===== src/rtl/mold_seq_ctrl_if.sv =====
// mold_seq_ctrl_if: header, frame and gap-request signals between the Mold parser and mold_seq_ctrl
// master: parser/requester side (drives header, frame-end and gapReadyIn); slave: mold_seq_ctrl
interface mold_seq_ctrl_if #(
    parameter int SESS_W = 80,
    parameter int SEQ_W  = 64,
    parameter int GAP_W  = 32
);
    logic              hdrValidIn;
    logic [SESS_W-1:0] sessIdIn;
    logic [SEQ_W-1:0]  seqNumIn;
    logic [15:0]       msgCntIn;
    logic              frameEndIn;
    logic              frameGoodIn;
    logic              fwdEnOut;
    logic [15:0]       skipCntOut;
    logic              packetLostOut;
    logic              gapValidOut;
    logic [SEQ_W-1:0]  gapStartOut;
    logic [GAP_W-1:0]  gapCntOut;
    logic              gapReadyIn;
    logic [SEQ_W-1:0]  expSeqOut;
    logic              syncedOut;
    modport master (
        output hdrValidIn, sessIdIn, seqNumIn, msgCntIn, frameEndIn, frameGoodIn, gapReadyIn,
        input  fwdEnOut, skipCntOut, packetLostOut, gapValidOut, gapStartOut, gapCntOut, expSeqOut, syncedOut
    );
    modport slave (
        input  hdrValidIn, sessIdIn, seqNumIn, msgCntIn, frameEndIn, frameGoodIn, gapReadyIn,
        output fwdEnOut, skipCntOut, packetLostOut, gapValidOut, gapStartOut, gapCntOut, expSeqOut, syncedOut
    );
endinterface


===== src/rtl/mold_seq_ctrl.sv =====
// mold_seq_ctrl: MoldUDP64 sequence tracking, payload forward/drop/skip gating and retransmit-gap requests
// clkIn/rstIn: parser clock, async active-high reset; bus: header/frame inputs, forward/gap/status outputs
module mold_seq_ctrl #(
    parameter int SESS_W = 80,
    parameter int SEQ_W  = 64,
    parameter int GAP_W  = 32
) (
    input  logic           clkIn,
    input  logic           rstIn,
    mold_seq_ctrl_if.slave bus
);
    typedef enum logic [1:0] {UNSYNC, WAIT_HDR, FWD, DROP} stateT;
    localparam logic [GAP_W-1:0] GAP_MAX = '1;
    stateT             state, nextState;
    logic [SESS_W-1:0] sessReg;
    logic [SEQ_W-1:0]  curEnd, curGapStart;
    logic [GAP_W-1:0]  curGapCnt;
    logic              curEos, curFresh, curGap;
    logic              inFrame, endNow, good, baseUnsync, isEos, resync, hdrFwd, gapHit;
    logic [SEQ_W-1:0]  e1, nEff, sn, diff, mergeSum;
    logic [15:0]       hdrSkip;
    logic [GAP_W-1:0]  gapCntSat, mergeCnt;
    always_comb begin
        inFrame    = (state == FWD) || (state == DROP);
        endNow     = inFrame && bus.frameEndIn;
        good       = endNow && bus.frameGoodIn;
        // e1 is expSeq after committing the ending frame; a first frame of a session sets it outright
        e1         = !good ? bus.expSeqOut : curFresh ? curEnd : (curEnd > bus.expSeqOut ? curEnd : bus.expSeqOut);
        // state the new header is judged from once the old frame is committed or abandoned
        baseUnsync = (state == UNSYNC) || (inFrame && (good ? curEos : curFresh));
        isEos      = bus.msgCntIn == 16'hFFFF;
        nEff       = isEos ? '0 : SEQ_W'(bus.msgCntIn);
        sn         = bus.seqNumIn + nEff;
        resync     = baseUnsync || (bus.sessIdIn != sessReg);
        hdrFwd     = (nEff != '0) && (resync || bus.seqNumIn >= e1 || sn > e1);
        gapHit     = !resync && (bus.seqNumIn > e1);
        hdrSkip    = (!resync && bus.seqNumIn < e1) ? 16'(e1 - bus.seqNumIn) : 16'd0;
        diff       = bus.seqNumIn - e1;
        gapCntSat  = (diff > SEQ_W'(GAP_MAX)) ? GAP_MAX : GAP_W'(diff);
        mergeSum   = curGapStart + SEQ_W'(curGapCnt) - bus.gapStartOut;
        mergeCnt   = (mergeSum > SEQ_W'(GAP_MAX)) ? GAP_MAX : GAP_W'(mergeSum);
        nextState  = bus.hdrValidIn ? (hdrFwd ? FWD : DROP) : endNow ? (baseUnsync ? UNSYNC : WAIT_HDR) : state;
    end
    always_ff @(posedge clkIn or posedge rstIn) begin
        if (rstIn) begin
            state             <= UNSYNC;
            sessReg           <= '0;
            curEnd            <= '0;
            curGapStart       <= '0;
            curGapCnt         <= '0;
            curEos            <= 1'b0;
            curFresh          <= 1'b0;
            curGap            <= 1'b0;
            bus.fwdEnOut      <= 1'b0;
            bus.skipCntOut    <= '0;
            bus.packetLostOut <= 1'b0;
            bus.gapValidOut   <= 1'b0;
            bus.gapStartOut   <= '0;
            bus.gapCntOut     <= '0;
            bus.expSeqOut     <= '0;
            bus.syncedOut     <= 1'b0;
        end else begin
            state             <= nextState;
            bus.expSeqOut     <= e1;
            bus.fwdEnOut      <= nextState == FWD;
            bus.skipCntOut    <= bus.hdrValidIn ? (hdrFwd ? hdrSkip : 16'd0) : endNow ? 16'd0 : bus.skipCntOut;
            bus.syncedOut     <= (bus.hdrValidIn && !baseUnsync && bus.sessIdIn != sessReg) ? 1'b0 :
                                 good ? !curEos : bus.syncedOut;
            bus.packetLostOut <= good && curGap;
            if (good && curGap) begin
                bus.gapValidOut <= 1'b1;
                if (!bus.gapValidOut || bus.gapReadyIn) begin
                    bus.gapStartOut <= curGapStart;
                    bus.gapCntOut   <= curGapCnt;
                end else begin
                    bus.gapCntOut <= mergeCnt;
                end
            end else if (bus.gapReadyIn) begin
                bus.gapValidOut <= 1'b0;
            end
            if (bus.hdrValidIn) begin
                sessReg     <= bus.sessIdIn;
                curEnd      <= sn;
                curEos      <= isEos;
                curFresh    <= resync;
                curGap      <= gapHit;
                curGapStart <= e1;
                curGapCnt   <= gapCntSat;
            end
        end
    end
endmodule


===== src/flat_wrapper.sv =====
// flat-port wrapper written by rule: the top's interface ports become plain ports
module mold_seq_ctrl_flat 
#(
    parameter int SESS_W = 80,
    parameter int SEQ_W  = 64,
    parameter int GAP_W  = 32
)
  (clkIn, rstIn, bus_hdrValidIn, bus_sessIdIn, bus_seqNumIn, bus_msgCntIn, bus_frameEndIn, bus_frameGoodIn, bus_gapReadyIn, bus_fwdEnOut, bus_skipCntOut, bus_packetLostOut, bus_gapValidOut, bus_gapStartOut, bus_gapCntOut, bus_expSeqOut, bus_syncedOut);
  mold_seq_ctrl_if #(.SESS_W(SESS_W), .SEQ_W(SEQ_W), .GAP_W(GAP_W)) bus_i ();
  input  logic clkIn;
  input  logic rstIn;
  input wire logic [$bits(bus_i.hdrValidIn)-1:0] bus_hdrValidIn;
  input wire logic [$bits(bus_i.sessIdIn)-1:0] bus_sessIdIn;
  input wire logic [$bits(bus_i.seqNumIn)-1:0] bus_seqNumIn;
  input wire logic [$bits(bus_i.msgCntIn)-1:0] bus_msgCntIn;
  input wire logic [$bits(bus_i.frameEndIn)-1:0] bus_frameEndIn;
  input wire logic [$bits(bus_i.frameGoodIn)-1:0] bus_frameGoodIn;
  input wire logic [$bits(bus_i.gapReadyIn)-1:0] bus_gapReadyIn;
  output wire logic [$bits(bus_i.fwdEnOut)-1:0] bus_fwdEnOut;
  output wire logic [$bits(bus_i.skipCntOut)-1:0] bus_skipCntOut;
  output wire logic [$bits(bus_i.packetLostOut)-1:0] bus_packetLostOut;
  output wire logic [$bits(bus_i.gapValidOut)-1:0] bus_gapValidOut;
  output wire logic [$bits(bus_i.gapStartOut)-1:0] bus_gapStartOut;
  output wire logic [$bits(bus_i.gapCntOut)-1:0] bus_gapCntOut;
  output wire logic [$bits(bus_i.expSeqOut)-1:0] bus_expSeqOut;
  output wire logic [$bits(bus_i.syncedOut)-1:0] bus_syncedOut;
  assign bus_i.hdrValidIn = bus_hdrValidIn;
  assign bus_i.sessIdIn = bus_sessIdIn;
  assign bus_i.seqNumIn = bus_seqNumIn;
  assign bus_i.msgCntIn = bus_msgCntIn;
  assign bus_i.frameEndIn = bus_frameEndIn;
  assign bus_i.frameGoodIn = bus_frameGoodIn;
  assign bus_i.gapReadyIn = bus_gapReadyIn;
  assign bus_fwdEnOut = bus_i.fwdEnOut;
  assign bus_skipCntOut = bus_i.skipCntOut;
  assign bus_packetLostOut = bus_i.packetLostOut;
  assign bus_gapValidOut = bus_i.gapValidOut;
  assign bus_gapStartOut = bus_i.gapStartOut;
  assign bus_gapCntOut = bus_i.gapCntOut;
  assign bus_expSeqOut = bus_i.expSeqOut;
  assign bus_syncedOut = bus_i.syncedOut;
  mold_seq_ctrl #(.SESS_W(SESS_W), .SEQ_W(SEQ_W), .GAP_W(GAP_W)) u_core (.clkIn(clkIn), .rstIn(rstIn), .bus(bus_i));
endmodule

===== config.mk =====
export PLATFORM = asap7
export DESIGN_NAME = mold_seq_ctrl_flat
export DESIGN_NICKNAME = d
export VERILOG_FILES = /design/src/rtl/mold_seq_ctrl_if.sv /design/src/rtl/mold_seq_ctrl.sv /design/src/flat_wrapper.sv
export SDC_FILE = /design/constraint.sdc
export NUM_CORES = 2
export LEC_CHECK = 0
export BUFFER_PORTS_ARGS = -buffer_cell BUFx4_ASAP7_75t_R
export CELL_PAD_IN_SITES_DETAIL_PLACEMENT = 0
export CELL_PAD_IN_SITES_GLOBAL_PLACEMENT = 1
export CORE_MARGIN = 1.5
export CORE_UTILIZATION = 40
export CORNER = BC
export DETAILED_ROUTE_END_ITERATION = 10
export PLACE_DENSITY = 0.75
export RECOVER_POWER = 50
export SLEW_MARGIN = 10
export SYNTH_ARGS = -nofsm -noshare
export SYNTH_HDL_FRONTEND = slang
export SYNTH_SLANG_ARGS = --single-unit

===== constraint.sdc =====
# times in ps, capacitances in fF
create_clock -name clkIn -period 1780 [get_ports clkIn]
set_clock_uncertainty 15 [all_clocks]
set_input_delay 89 -clock clkIn [delete_from_list [all_inputs] [get_ports clkIn]]
set_output_delay 89 -clock clkIn [all_outputs]
set_load 0.5 [all_outputs]

After elaboration in Yosys (flattened, before gate mapping)
Cells that the tools add are included.
{ "word_totals": {"wordCells": 78, "regBits": 425, "output_inout_bits": 180, "input_bits": 166} }
{ "op_classes": {"mux": 20, "addsub": 5, "reduce_logical": 25, "eq_ne": 5, "magnitude_cmp": 7} }
{ "ops": {"columns": ["op", "n"], "rows": [
  ["greater-than comparator 64 bit", 3],
  ["2-to-1 mux 64 bit", 3],
  ["greater-than comparator 64 x 32 -> 1 bit, second input constant", 2],
  ["subtractor 64 bit", 2],
  ["2-to-1 mux 32 bit", 3],
  ["2-to-1 mux 16 bit", 5],
  ["inequality test 80 bit", 1],
  ["adder 64 x 16 -> 64 bit", 1],
  ["adder 64 x 32 -> 64 bit", 1],
  [">= comparator 64 bit", 1],
  ["< comparator 64 bit", 1],
  ["nonzero test 64 bit", 1],
  ["== test 16 bit, second input constant", 1],
  ["subtractor 16 bit", 1],
  ["logical AND 1 bit", 9],
  ["2-to-1 mux 1 bit", 7],
  ["== test 2 bit, second input constant", 3],
  ["logical OR 1 bit", 6],
  ["nonzero test 2 bit", 3],
  ["zero test 1 bit", 4],
  ["2-to-1 mux 2 bit", 2],
  ["zero test 2 bit", 1],
  ["AND reduction 2 bit", 1]
]} }

Logic depth before layout (Yosys ltp)
{ "depth": {"word_depth": 14, "depth_mapped": 31} }

Worst setup path after synthesis
OpenSTA, ideal clock, no wires.
{ "synth_timing": {"path_kind": "input to register", "start": "input bus_msgCntIn[7]", "end": "register, netlist name u_core.bus.skipCntOut[0]", "arrival_time_ps": 729.6, "setup_ps": 14.7, "stages": 31, "slack_ps": 1020.6, "path_buffers": 7, "required_time_ps": 1750.3, "cell_sequence": "BUFx2 > AND4x1 > NAND2x1 > OR2x2 > BUFx2 > BUFx2 > BUFx2 > AND2x2 > FAx1 > INVx1 > OA21x2 > AO21x1 > AO32x1 > AO22x1 > AO22x1 > AND5x1 > BUFx3 > OA21x2 > BUFx2 > AO21x1 > NAND3x1 > AND5x1 > AND4x1 > AND3x1 > AND4x1 > AO32x1 > OA21x2 > OA31x2 > AND3x2 > BUFx3 > AO21x1"} }
{ "synth_via": {"elab_chain_cells": 8, "elab_cells_between_ends": 9, "classes_between": "1 x add/sub; 1 x order compare; 1 x eq/ne; 3 x mux; 3 x reduce/logical"} }
{ "synth_rtl": {"columns": ["item", "line_no", "source"], "rows": [
  ["start: declaration", "flat_wrapper.sv:15", "input wire logic [$bits(bus_i.msgCntIn)-1:0] bus_msgCntIn;"],
  ["== test 16 bit", "mold_seq_ctrl.sv:31", "isEos = bus.msgCntIn == 16'hFFFF;"],
  ["2-to-1 mux 16 bit *", "mold_seq_ctrl.sv:32", "nEff = isEos ? '0 : SEQ_W'(bus.msgCntIn);"],
  ["adder 64 x 16 -> 64 bit", "mold_seq_ctrl.sv:33", "sn = bus.seqNumIn + nEff;"],
  ["greater-than comparator 64 bit", "mold_seq_ctrl.sv:35", "hdrFwd = (nEff != '0) && (resync || bus.seqNumIn >= e1 || sn > e1);"],
  ["logical OR 1 bit", "mold_seq_ctrl.sv:35", null],
  ["logical AND 1 bit *", "mold_seq_ctrl.sv:35", null],
  ["2-to-1 mux 16 bit * (2 in a row)", "mold_seq_ctrl.sv:66", "bus.skipCntOut <= bus.hdrValidIn ? (hdrFwd ? hdrSkip : 16'd0) : endNow ? 16'd0 : bus.skipCntOut;"]
]} }
Every way passes the cells marked *; elsewhere a longest branch is shown, timed or not.
A chain may end at the register's enable or synchronous reset.

Final worst setup path
{ "layout_timing": {"start": "register, netlist name u_core.bus.expSeqOut[39]", "end": "register u_core.curGapCnt[3]"} }
{ "layout_via": {"elab_chain_cells": 7} }
{ "layout_rtl": {"columns": ["item", "line_no", "source"], "rows": [
  ["greater-than comparator 64 bit *", "mold_seq_ctrl.sv:28", "e1 = !good ? bus.expSeqOut : curFresh ? curEnd : (curEnd > bus.expSeqOut ? curEnd : bus.expSeqOut);"],
  ["2-to-1 mux 64 bit * (3 in a row)", "mold_seq_ctrl.sv:28", null],
  ["net u_core.e1[1]", "mold_seq_ctrl.sv:20", "logic [SEQ_W-1:0] e1, nEff, sn, diff, mergeSum;"],
  ["subtractor 64 bit *", "mold_seq_ctrl.sv:38", "diff = bus.seqNumIn - e1;"],
  ["greater-than comparator 64 x 32 -> 1 bit", "mold_seq_ctrl.sv:39", "gapCntSat = (diff > SEQ_W'(GAP_MAX)) ? GAP_MAX : GAP_W'(diff);"],
  ["2-to-1 mux 32 bit *", "mold_seq_ctrl.sv:39", null],
  ["end signal: assignment", "mold_seq_ctrl.sv:88", "curGapCnt <= gapCntSat;"],
  ["end: declaration", "mold_seq_ctrl.sv:17", "logic [GAP_W-1:0] curGapCnt;"]
]} }
Mark *: on every way through the listed nets, which the timed path passes. The rest lies on a longest branch.

==> results.json <==
{
  "relSlewSlack_pct": -63.4,
  "cts_buffers": 27,
  "place_area_sq_um": 636,
  "ant_nets": 0,
  "fin_crit_ps": 1025,
  "ys_types": 58,
  "drive_above_1_share_pct": 37.4,
  "worstMarginPinSlew_ps": 523,
  "tns_ps": 0,
  "status": "complete, but fails checks",
  "area_growth_pct": 10.8,
  "synth_top_area_share_pct": 27.4,
  "cts-root-buf": "BUFx8",
  "synth_seq_cells": 425,
  "final_core_util_pct": 44.7,
  "ios": 346,
  "syn_area_sq_um": 589,
  "end_kind": "flop",
  "place_hpwl_mm": 13.5,
  "wl_m4_mm": 2.03,
  "cts_buffer_depth": 3,
  "overflow": 0,
  "slowest_delay_ps": 103,
  "required_ps": 1837,
  "fin_crit_sh_pct": 57.6,
  "wl_m3_mm": 7.63,
  "critPathMaxFanout": 86,
  "nFillCells": 7546,
  "synth_area_leader_cell": "DFFASRHQNx1",
  "worst-path-buf-inv": 2,
  "cts_tree": "done",
  "clk_pin_slew_ps": 14,
  "vias": 46500,
  "hold_path_class": "input port to flop",
  "clock-sinks": 425,
  "cellPowerDensity_mw_per_mm2": 2260,
  "worstSetupStartpointType": "flop",
  "route.detailed.drc": 0,
  "die_area_sq_mm": 0.00171,
  "cpMaxStageDelayCell": "OR4x2",
  "track_usage_pct": 11.3,
  "synth_seq_area_share_pct": 27.4,
  "io_buffers": 345,
  "htreeDepth": 1,
  "wl_per_cell_microns": 2.97,
  "synth_ff_type": "DFFASRHQNx1",
  "path_cells": "XNOR2x1 -> OA211x2 -> OA211x2 -> AO21x1 -> AO221x1 -> OA21x2 -> OR4x2 -> BUFx6f -> AND3x1 -> AO21x1 -> INVx1 -> FAx1 -> OA211x2 -> OR3x1 -> AO31x2 -> AO221x1 -> AO21x1 -> AO222x2 -> OR2x2 -> XOR2x2 -> OR4x1 -> OR4x1 -> OR4x2 -> OA31x2",
  "yosys-top-cells-count": "INVx1, NAND2x1, AO21x1, DFFASRHQNx1, OA21x2",
  "grt_pass1_wl_mm": 24.2,
  "place_congestion": 0.610,
  "wirelength_mm": 16.8,
  "insertedDiodeCount": 0,
  "first_iter_violations": 1272,
  "coreArea_sq_mm": 0.00146,
  "start_util_pct": 40.3,
  "holdWs_ps": 10.8,
  "worst-setup-path-type": "flop to flop",
  "yosysWarnings": 1,
  "die_x_microns": 41.4,
  "core.rowCount": 141,
  "finalMaxSlewViolations": 312,
  "die_y_microns": 41.4,
  "setup_violations": 0,
  "viasPerCell": 8.24,
  "route.top_layer_used": "M6",
  "final_area_sq_um": 653,
  "critPathTopFamily": "compound AO/OA/AOI/OAI gates",
  "grt_max_degree": 100,
  "netlist_instances": 4639,
  "leakage_uw": 0.413,
  "finalHoldViolations": 0,
  "syn_avg_cell_area_sq_um": 0.127,
  "insertion_delay_ps": 85,
  "drv_cap": 3,
  "peakVddDrop_uv": 1110,
  "first_pass_iters": 7,
  "async_reset_ff_share_pct": 100,
  "timing.fmax_mhz": 976,
  "violations": "capacitance limit, slew limit",
  "synth_most_common_cell": "INVx1",
  "wl_m2_mm": 6.54,
  "rsz0062_at_grt": "false",
  "nets": 5473,
  "grt_pass1_vias": 39700,
  "crit_arrival_ps": 1081,
  "synth_area_leaders": "DFFASRHQNx1, XNOR2x2, NAND2x1"
}
-- per-layer routing --
metal  vias to the layer above  global-route usage (%)
M3                        2934                    21.6
M5                           6                    2.23
M1                       16900                       -
M7                           -                       0
M4                         334                    3.64
M6                           0                       0
M2                       26400                    27.7
-- layout make-up --
cell class / count / area [sq um] / area share, %
Multi-Input combinational cell: 3503 / 388 / 59.4
Clock inverter: 14 / 2.90 / 0.445
Timing Repair Buffer: 428 / 41.8 / 6.40
Tap cell: 353 / 10.3 / 1.58
Sequential cell: 425 / 161 / 24.7
Clock buffer: 35 / 9.75 / 1.49
Inverter: 461 / 20.3 / 3.11
Tie cell: 425 / 18.6 / 2.85
-- per-stage QoR --
stage,worst slack [ps],cells,total power (uW)
4_1_cts,814,5642,1470
5_1_grt,744,5644,1520
6_report,755,5644,1470
3_3_place_gp,850,5531,1160
2_1_floorplan,860,5063,1050
3_5_place_dp,827,5531,1160
-- worst paths after layout --
kind / start / endpoint / slack [ps] / depth (start not counted)
worst max-delay path: u_core.bus.expSeqOut[39]$_DFF_PP0_ / u_core.curGapCnt[3]$_DFFE_PP0P_ / 755 / 24
worst min-delay path: bus_sessIdIn[24] / u_core.sessReg[24]$_DFFE_PP0P_ / 11 / 2
worst max register to register: u_core.bus.expSeqOut[39]$_DFF_PP0_ / u_core.curGapCnt[3]$_DFFE_PP0P_ / 755 / 24
worst min register to register: u_core.bus.gapCntOut[6]$_DFFE_PP0P_ / u_core.bus.gapCntOut[6]$_DFFE_PP0P_ / 24 / 1
max in group asynchronous: rstIn / u_core.curGapStart[43]$_DFFE_PP0P_ / 1288 / 5
min in group asynchronous: rstIn / u_core.sessReg[50]$_DFFE_PP0P_ / 90 / 2
-- placed cells by master (no fill, tap or decap), drive strengths merged, types with 36 or more instances in the layout --
| master | synthesis | layout |
|---|---|---|
| OA211 | 71 | 71 |
| OR4 | 88 | 88 |
| FA | 36 | 36 |
| AND4 | 171 | 171 |
| XOR2 | 158 | 158 |
| AND2 | 282 | 282 |
| AOI21 | 43 | 43 |
| INV | 461 | 469 |
| AO21 | 451 | 451 |
| TIEHI | 1 | 425 |
| OR3 | 97 | 97 |
| OA31 | 39 | 39 |
| BUF | 249 | 463 |
| OA21 | 363 | 363 |
| DFFASRHQN | 425 | 425 |
| OAI21 | 48 | 48 |
| MAJ | 148 | 148 |
| AND3 | 248 | 248 |
| NAND2 | 446 | 446 |
| XNOR2 | 250 | 250 |
| AO221 | 50 | 50 |
| OR2 | 109 | 109 |
| NOR2 | 137 | 137 |
-- power by group --
group | switching (uW) | total [uW] | internal [uW]
combinational | 380 | 779 | 399
sequential | 51.4 | 382 | 331
clock | 148 | 313 | 164
total | 579 | 1470 | 894
-- kinds of logic after synthesis --
group                      Yosys count  share of synthesized area [%]
AOI/OAI and AO/OA                 1258                           24.3
xor gates and xnor gates           408                           11.1
DFF                                425                           27.4
buffers and inverters              710                           6.77
adders and majority gates          184                           4.55
other                                1                        0.00743
and+or+nand+nor                   1653                           25.9
-- what timing repair did --
item,CTS,global route
resized for setup,0,0
hold endpoints to repair,62,0
setup buffers,0,0
hold buffers,62,0
-- flip-flops by register name, summed over array words and instances, names as in the netlist, 16 cells and up --
signal                  flops
u_core.curEnd              64
u_core.bus.skipCntOut      16
u_core.curGapCnt           32
u_core.bus.gapStartOut     64
u_core.curGapStart         64
u_core.bus.expSeqOut       64
u_core.bus.gapCntOut       32
u_core.sessReg             80
-- worst register-to-register path, stage by stage (launching register included) --
cell,delay [ps]
DFFASRHQNx1,61
XNOR2x1,23
OA211x2,29
OA211x2,30
AO21x1,18
AO221x1,25
OA21x2,21
OR4x2,103
BUFx6f,80
AND3x1,108
AO21x1,37
INVx1,29
FAx1,32
OA211x2,39
OR3x1,23
AO31x2,18
AO221x1,32
AO21x1,28
AO222x2,34
OR2x2,22
XOR2x2,21
OR4x1,26
OR4x1,28
OR4x2,60
OA31x2,71
Note: power is estimated with default switching activity, not from simulation.
